===== config.mk =====
export PLATFORM = ihp-sg13g2
export DESIGN_NAME = spu_mald_ctl
export DESIGN_NICKNAME = d
export VERILOG_FILES = /design/src/rtl/spu_mald_ctl.sv
export SDC_FILE = /design/constraint.sdc
export NUM_CORES = 1
export LEC_CHECK = 0
export ABC_CLOCK_PERIOD_IN_PS = 1150
export BUFFER_PORTS_ARGS = -buffer_cell sg13g2_buf_2
export CORE_MARGIN = 22
export CORE_UTILIZATION = 40
export DETAILED_ROUTE_END_ITERATION = 6
export HOLD_SLACK_MARGIN = 0.12
export MAX_ROUTING_LAYER = Metal4
export PLACE_DENSITY = 0.71
export SYNTH_ARGS = -nofsm -noshare
export SYNTH_HDL_FRONTEND = slang
export SYNTH_SLANG_ARGS = --single-unit

===== constraint.sdc =====
create_clock -name rclk -period 1.15 [get_ports rclk]
set_clock_uncertainty 0.15 [all_clocks]
set_input_delay 0.2875 -clock rclk [delete_from_list [all_inputs] [get_ports rclk]]
set_output_delay 0.2875 -clock rclk [all_outputs]
set_load 0.1 [all_outputs]

===== src/rtl/spu_mald_ctl.sv =====
// MA-load sequencer: fetches malen 64-bit words from L2 via the LSU and writes them into MA memory.
// Optional per-byte write parity is built when SPU_MALD_PARITY_EN is defined.
module spu_mald_ctl (
  input  logic        rclk,
  input  logic        arst_l,
  input  logic        se,
  input  logic        spu_mactl_iss_pulse_dly,
  input  logic        mactl_load,
  input  logic [7:0]  spu_mactl_malen,
  input  logic        spu_mactl_kill_op,
  input  logic        ldreq_ack,
  input  logic        ld_rtn_vld,
  input  logic [63:0] ld_rtn_data,
  input  logic        ld_rtn_err,
  output logic        spu_mald_ldreq,
  output logic        spu_mald_mpa_addrinc,
  output logic        spu_mald_memwen,
  output logic [63:0] spu_mald_memwdata,
  output logic [7:0]  spu_mald_memwpar,
  output logic        spu_mald_maaddr_addrinc,
  output logic        spu_mald_done_set,
  output logic        spu_mald_err_set
);

  // state    | meaning
  // IDLE     | no op in flight; waits for a qualified load issue
  // LDREQ    | load request raised to the LSU, waiting for ack
  // WAIT4RTN | request accepted, waiting for return data
  // MEMWR    | returned word written into MA memory this cycle
  typedef enum logic [3:0] {
    ST_IDLE     = 4'b0001,
    ST_LDREQ    = 4'b0010,
    ST_WAIT4RTN = 4'b0100,
    ST_MEMWR    = 4'b1000
  } state_t;

  state_t      r_state;
  logic [7:0]  r_rem;
  logic        r_ldreq;
  logic        r_mpa_addrinc;
  logic        r_memwen;
  logic [63:0] r_memwdata;
  logic        r_maaddr_addrinc;
  logic        r_done_set;
  logic        r_err_set;
  logic        w_issue;
  logic        w_kill;
  logic        w_unused_se;

  assign w_issue     = spu_mactl_iss_pulse_dly & mactl_load;
  assign w_kill      = spu_mactl_kill_op & (r_state != ST_IDLE);
  assign w_unused_se = se;

  always_ff @(posedge rclk or negedge arst_l) begin
    if (!arst_l) begin
      r_state          <= ST_IDLE;
      r_rem            <= 8'd0;
      r_ldreq          <= 1'b0;
      r_mpa_addrinc    <= 1'b0;
      r_memwen         <= 1'b0;
      r_memwdata       <= 64'd0;
      r_maaddr_addrinc <= 1'b0;
      r_done_set       <= 1'b0;
      r_err_set        <= 1'b0;
    end else begin
      r_ldreq          <= 1'b0;
      r_mpa_addrinc    <= 1'b0;
      r_memwen         <= 1'b0;
      r_maaddr_addrinc <= 1'b0;
      // Kill beats any same-cycle ack or return, so nothing below runs.
      if (w_kill) begin
        r_state    <= ST_IDLE;
        r_rem      <= 8'd0;
        r_done_set <= 1'b1;
      end else begin
        case (r_state)
          ST_IDLE: begin
            if (w_issue) begin
              r_rem     <= spu_mactl_malen;
              r_err_set <= 1'b0;
              if (spu_mactl_malen == 8'd0) begin
                r_done_set <= 1'b1;
              end else begin
                r_done_set <= 1'b0;
                r_state    <= ST_LDREQ;
                r_ldreq    <= 1'b1;
              end
            end
          end
          ST_LDREQ: begin
            if (ldreq_ack) begin
              r_state       <= ST_WAIT4RTN;
              r_mpa_addrinc <= 1'b1;
            end else begin
              r_ldreq <= 1'b1;
            end
          end
          ST_WAIT4RTN: begin
            if (ld_rtn_vld) begin
              r_memwdata <= ld_rtn_data;
              if (ld_rtn_err) begin
                r_state    <= ST_IDLE;
                r_err_set  <= 1'b1;
                r_done_set <= 1'b1;
              end else begin
                r_state          <= ST_MEMWR;
                r_memwen         <= 1'b1;
                r_maaddr_addrinc <= 1'b1;
              end
            end
          end
          ST_MEMWR: begin
            r_rem <= r_rem - 8'd1;
            if (r_rem == 8'd1) begin
              r_state    <= ST_IDLE;
              r_done_set <= 1'b1;
            end else begin
              r_state <= ST_LDREQ;
              r_ldreq <= 1'b1;
            end
          end
          default: r_state <= ST_IDLE;
        endcase
      end
    end
  end

`ifdef SPU_MALD_PARITY_EN
  logic [7:0] r_memwpar;

  // Parity tracks the data register: updated on exactly the same returns.
  always_ff @(posedge rclk or negedge arst_l) begin
    if (!arst_l) begin
      r_memwpar <= 8'd0;
    end else if (!w_kill && (r_state == ST_WAIT4RTN) && ld_rtn_vld) begin
      for (int i = 0; i < 8; i++) begin
        r_memwpar[i] <= ^ld_rtn_data[8*i +: 8];
      end
    end
  end

  assign spu_mald_memwpar = r_memwpar;
`else
  assign spu_mald_memwpar = 8'h00;
`endif

  assign spu_mald_ldreq          = r_ldreq;
  assign spu_mald_mpa_addrinc    = r_mpa_addrinc;
  assign spu_mald_memwen         = r_memwen;
  assign spu_mald_memwdata       = r_memwdata;
  assign spu_mald_maaddr_addrinc = r_maaddr_addrinc;
  assign spu_mald_done_set       = r_done_set;
  assign spu_mald_err_set        = r_err_set;

endmodule

==> impl_results.md, run 1 <==
- Outcome: finished with violations
- Failing checks: max-fanout violations, negative setup slack
- Setup TNS: -1.92 ns
- Rel. slew slack: 91.2%
- Die X: 173 um
- Worst Setup Slack post-DPL: -0.185 ns
- Total CTS buffers: 17
- Final worst path period share: 106%
- Mapped Cells: 277
- Worst EP required: 1.21 ns
- Worst skew pair latency: 0.34 ns
- Cell Rows: 33
- Most frequently used flop master after synthesis: dfrbpq_1
- Most frequent cells in the layout: 91 x buf_2, 90 x buf_8, 75 x dlygate4sd3_1
- Worst reg-to-reg path cell count: 6
- CP arrival: 1.28 ns
- Die area: 29900 um2
- Area share of the largest cell type after synthesis: 59.6%
- Finished Layout Cells: 587
- Final setup violation count: 70
- Max-fanout violation count: 1
- Min-delay worst type: input port to flip-flop
- Hold Buf Count CTS: 75
- Synthesized area per cell: 24.0 um2
- Iteration-0 DRC Markers: 189
- Power share of the clock group: 22.6%
- Synthesized flop and latch total: 81
- Synthesis Warnings: 1
- # DRC: 0
- Tot GR Track Use: 11.6%
- Clock-pin slew on the worst setup and hold paths: 0.04 ns
- Tap cell count: 0
- Final WL: 19.2 mm
- Fraction of layout cells with a size suffix above 1: 41.7%
- I/O pin count: 159
- Clock Path Buffers: 2
- Core area: 16000 um2
- Tightest Pin Transition: 0.220 ns
- Diode count: 0
- Synth top area cells: dfrbpq_1 60%, mux2_1 16%, buf_16 4.1%
- Critical path endpoint category: flip-flop
- Internal: 6.22 mW
- Post-layout min period: 1.22 ns
- Largest net degree at the start of global routing: 17
- Final Wtd Congestion: 0.769
- Reg power frac: 52.8%
- Initial antenna violation count: 0
- Vias in the first global route: 3463
- Worst hold stages: 4
- DR pass1 iterations: 6
- Global route overflow: 0
- Worst vdd ir: 8.18 mV
- RSZ-0062 raised after global routing: true
- Power share of the combinational group: 24.6%
- Sink Count: 81
- Initial Utilization: 41.5%
- Hold violation total from the final report: 0
- PnR worst setup slack: -0.0673 ns
- Leak: 452 nW
- Area Overhead vs Synth: 69.2%
- Routed WL per cell: 32.7 um
- Crit path kind: flip-flop to flip-flop
- Post-Synthesis Cell Area: 6650 um2
- Metal4 wire length: 289 um
- Final antenna-violating net count: 0
- Area leader, netlist: dfrbpq_1
- DRT Metal2 WL: 10.7 mm
- Commonest non-fill, non-tap cell in the layout: buf_2
- Metal3 WL: 8.21 mm
- H-tree levels: 4
- Root Driver: buf_4
- Detailed Place HPWL: 12.3 mm
- Via density: 5.60
- Slew Limit Fails: 0
- First-pass GRT wire length: 27.4 mm
- Vias: 3287
- CP startpoint kind: flip-flop
- Port bufs: 149
- Psw: 2.11 mW
- DP Cell Count: 473
- Maximum clock frequency: 0.822 GHz
- CTS tree: done
- Vert. Die Dim: 173 um
- Sw frac: 25.3%
- Yosys cell types: 33
- Nets: 655
- CP max FO: 8
- Final total power: 8.33 mW
- Pwr/cell area: 740 nW/um2
- Register area share after synthesis: 59.6%
- Max cap viols: 0
per-stage QoR:
step                      util [%]  hold WS (ns)  instance area (um2)
after global routing          70.2         0.110                11300
after global placement        51.6         0.155                 8280
after CTS                     68.1         0.132                10900
after detailed placement      51.6         0.155                 8280
final                         70.2         0.119                11300
after floorplan                  -         0.133                 6710
flip-flops by register name, indices dropped and copies added (netlist names):
signal	flops
spu_mald_err_set	1
spu_mald_maaddr_addrinc	1
spu_mald_mpa_addrinc	1
r_state	4
spu_mald_done_set	1
r_rem	8
spu_mald_ldreq	1
spu_mald_memwdata	64
power by group through the flow:
| stage | sequential (mW) | combinational (mW) | clock [mW] |
|---|---|---|---|
| after floorplan | 4.89 | 0.599 | 0 |
| after global placement | 4.37 | 1.56 | 0 |
| after detailed placement | 4.38 | 1.60 | 0 |
| after CTS | 4.36 | 1.94 | 1.92 |
| after global routing | 4.42 | 2.16 | 2.03 |
| final | 4.40 | 2.05 | 1.88 |
worst paths after layout:
| check | from | end | slack, ns |
|---|---|---|---|
| setup / recovery | r_state[0] | spu_mald_memwdata[36] | -0.07 |
| hold / removal | spu_mactl_kill_op | spu_mald_mpa_addrinc | 0.12 |
| setup reg to reg | r_state[0] | spu_mald_memwdata[36] | -0.07 |
| hold reg to reg | spu_mald_err_set | spu_mald_err_set | 0.16 |
| max in group asynchronous | arst_l | spu_mald_memwdata[25] | 0.07 |
| min in group asynchronous | arst_l | spu_mald_memwdata[47] | 0.50 |
Yosys cell counts (3+ instances only):
master	n
buf_1	9
inv_1	8
nor4_1	4
nand2_1	8
mux2_1	59
a21oi_1	16
nor2_1	13
buf_16	6
a21o_1	3
nor3_1	4
nor2b_1	7
o21ai_1	15
nand3_1	3
buf_4	3
buf_8	3
dfrbpq_1	81
nand2b_1	4
mux2_2	6
critical path, cell delays in order, from the launching register on:
cell      delay (ns)
dfrbpq_2        0.19
nor2b_2         0.12
and4_2          0.22
buf_8           0.11
buf_16          0.08
buf_16          0.07
mux2_1          0.16
cell families after synthesis:
| kind of cell | synth area share, % |
|---|---|
| DFF | 59.6 |
| muxes | 17.9 |
| xor gates and xnor gates | 0.654 |
| AOI/OAI and AO/OA | 5.56 |
| buffers and inverters | 7.72 |
| other | 0.109 |
| and+or+nand+nor | 8.43 |
metal layers:
layer,GRT usage [%],up-vias,part of all wire (%)
Metal1,-,1629,-
Metal2,21.6,1579,56
Metal3,12.7,79,43
Metal4,0,0,1.5
Metal5,-,-,0
what timing repair did:
| item | 4_1_cts | 5_1_grt |
|---|---|---|
| endpoints found under the hold margin | 78 | 1 |
| setup buffers | 5 | 2 |
| pin swaps | 1 | 2 |
| resized for setup | 128 | 61 |
| setup endpoints to repair | 138 | 122 |
area by class of cell:
| cell class | count | area, um2 |
|---|---|---|
| inverter | 8 | 45.4 |
| clock inverter | 15 | 81.6 |
| sequential | 81 | 4020 |
| tie | 8 | 58.1 |
| clock buffer | 17 | 392 |
| fill | 628 | 4790 |
| timing repair buffer | 294 | 4450 |
| multi-input combinational | 164 | 2210 |
(Power assumes the default switching activity.)
==> run 2: changes to the inputs <==
- CORE_ASPECT_RATIO: default -> 1.1
==> run 2 against run 1 <==
Design area rose by 0.68%. The run still ends with max-fanout violations, negative setup slack unresolved. Power decreased by 0.20%. Critical endpoint is now spu_mald_memwdata[62]. Final cell count fell by 0.51%. Highest routed layer unchanged.
==> impl_results.md, run 2 (synthesis results as in run 1) <==
- Final worst path period share: 107% (was 106%)
- Global route overflow: 0 (unchanged)
- Cell Rows: 35 (was 33)
- Metal3 WL: 7.38 mm (was 8.21 mm)
- Worst EP required: 1.21 ns (about the same)
- RSZ-0062 raised after global routing: true (unchanged)
- CP max FO: 6 (was 8)
- Failing checks: max-fanout violations, negative setup slack (unchanged)
- Most frequent cells in the layout: 94 x buf_8, 88 x buf_2, 75 x dlygate4sd3_1 (was 91 x buf_2, 90 x buf_8, 75 x dlygate4sd3_1)
- Total CTS buffers: 17 (unchanged)
- Vert. Die Dim: 179 um (was 173 um)
- Die X: 167 um (was 173 um)
- Fraction of layout cells with a size suffix above 1: 44.3% (was 41.7%)
- Final Wtd Congestion: 0.765 (was 0.769)
- Tot GR Track Use: 11.7% (was 11.6%)
- Pwr/cell area: 734 nW/um2 (was 740 nW/um2)
- Final WL: 18.8 mm (was 19.2 mm)
- Slew Limit Fails: 0 (unchanged)
- Clock Path Buffers: 2 (unchanged)
- Critical path endpoint category: flip-flop (unchanged)
- Leak: 459 nW (was 452 nW)
- Detailed Place HPWL: 12.4 mm (was 12.3 mm)
- Area Overhead vs Synth: 70.4% (was 69.2%)
- Slowest cell on the critical path: and4_1 (was and4_2)
- DR pass1 iterations: 4 (was 6)
- CTS tree: done (unchanged)
- Sink Count: 81 (unchanged)
- Cell Chain, Critical Path: nor2b_2, and4_1, buf_8, buf_16, buf_1, mux2_1 (was nor2b_2, and4_2, buf_8, buf_16, buf_16, mux2_1)
- Hold EP: spu_mald_mpa_addrinc (unchanged)
- Initial antenna violation count: 0 (unchanged)
- Tap cell count: 0 (unchanged)
- Worst skew pair latency: 0.33 ns (was 0.34 ns)
- RR Startpoint: r_state[0] (unchanged)
- Worst hold stages: 4 (unchanged)
- Hold_sp: spu_mactl_kill_op (unchanged)
- Clock-pin slew on the worst setup and hold paths: 0.04 ns (about the same)
- Fillers: 666 (was 628)
- H-tree levels: 4 (unchanged)
- Crit path kind: flip-flop to flip-flop (unchanged)
- Metal4 wire length: 300 um (was 289 um)
- I/O pin count: 159 (unchanged)
- Worst reg-to-reg path cell count: 6 (unchanged)
- Post-layout min period: 1.23 ns (was 1.22 ns)
- Largest net degree at the start of global routing: 17 (unchanged)
- # DRC: 0 (unchanged)
- R2R Path End: spu_mald_memwdata[62] (was spu_mald_memwdata[36])
- Rel. slew slack: 91.3% (was 91.2%)
- Commonest non-fill, non-tap cell in the layout: buf_8 (was buf_2)
- DRT Metal2 WL: 11.1 mm (was 10.7 mm)
- Maximum clock frequency: 0.816 GHz (was 0.822 GHz)
- Tightest Pin Transition: 0.218 ns (was 0.220 ns)
- Setup TNS: -2.28 ns (was -1.92 ns)
- Outcome: finished with violations (unchanged)
- Die area: 29900 um2 (about the same)
- Largest stage delay, worst path: 0.21 ns (was 0.22 ns)
- Port bufs: 149 (unchanged)
- Vias: 3159 (was 3287)
- Diode count: 0 (unchanged)
- Iteration-0 DRC Markers: 162 (was 189)
- Hold violation total from the final report: 0 (unchanged)
- Max-fanout violation count: 1 (unchanged)
- CP startpoint kind: flip-flop (unchanged)
- Max cap viols: 0 (unchanged)
- Worst Setup Slack post-DPL: -0.217 ns (was -0.185 ns)
- Core area: 16300 um2 (was 16000 um2)
- Routed WL per cell: 32.2 um (was 32.7 um)
- Min-delay worst type: input port to flip-flop (unchanged)
- Fin util: 69.7% (was 70.2%)
- CP arrival: 1.29 ns (was 1.28 ns)
- Root Driver: buf_4 (unchanged)
- Max reg flops: 64 (unchanged)
- Worst vdd ir: 14.2 mV (was 8.18 mV)
- Final antenna-violating net count: 0 (unchanged)
- R2r setup slk: -0.08 ns (was -0.07 ns)
- Final setup violation count: 66 (was 70)
- Vias in the first global route: 3431 (was 3463)
- Initial Utilization: 40.9% (was 41.5%)
- Via density: 5.41 (was 5.60)
- First-pass GRT wire length: 27.2 mm (was 27.4 mm)
- Nets: 652 (was 655)
- PnR worst setup slack: -0.0760 ns (was -0.0673 ns)
-- run 2: cell types whose count changed in the layout (fill, tap and decap cells not counted), sizes merged --
cell	before	now
buf	236	233
-- run 2: per-layer routing --
layer / track usage, % / vias to the layer above / part of all wire [%]
Metal1: - / 1630 / -
Metal2: 22.6 / 1491 / 59
Metal3: 12.1 / 38 / 39
Metal4: 0.109 / 0 / 1.6
Metal5: - / - / 0
-- run 2: how the worst max path moves through the flow --
stage,start,to
detailed placement,spu_mactl_kill_op,spu_mald_memwdata[16]
finish,r_state[0],spu_mald_memwdata[62]
CTS,r_state[0],spu_mald_memwdata[61]
floorplan,spu_mactl_kill_op,spu_mald_memwdata[16]
global placement,spu_mactl_kill_op,spu_mald_memwdata[33]
global route,r_state[0],spu_mald_memwdata[62]
-- run 2: area by class of cell --
type | count | area (um2) | area share (%)
Multi-Input combinational cell | 164 | 2200 | 19.4
Sequential cell | 81 | 4040 | 35.7
Clock inverter | 15 | 81.6 | 0.720
Timing Repair Buffer | 291 | 4520 | 39.9
Tie cell | 8 | 58.1 | 0.512
Inverter | 8 | 45.4 | 0.400
Clock buffer | 17 | 392 | 3.46
-- run 2: what timing repair did --
item,CTS,global route
pin swaps,4,5
hold buffers,75,0
setup buffers,1,3
setup endpoints to repair,134,139
resized for setup,123,75
endpoints found under the hold margin,77,0
-- run 2: through the flow --
step	hold slack, ns	instances	instance area [um2]	total power [mW]
2_1_floorplan	0.133	284	6710	5.49
3_3_place_gp	0.147	472	8360	5.93
3_5_place_dp	0.141	473	8370	5.97
4_1_cts	0.119	581	10900	8.22
5_1_grt	0.143	584	11300	8.61
6_report	0.138	584	11300	8.32
-- run 2: report_power, final --
group          total (mW)  internal [mW]  switching [mW]
registers            4.41           4.23           0.176
logic                2.04          0.911            1.13
clock network        1.87           1.09           0.779
-- run 2: critical path, delay by kind of cell, from the launching register on --
kind,cells,cell delay [ns]
and+or+nand+nor,2,0.32
DFF,1,0.18
buffers and inverters,3,0.29
muxes,1,0.17
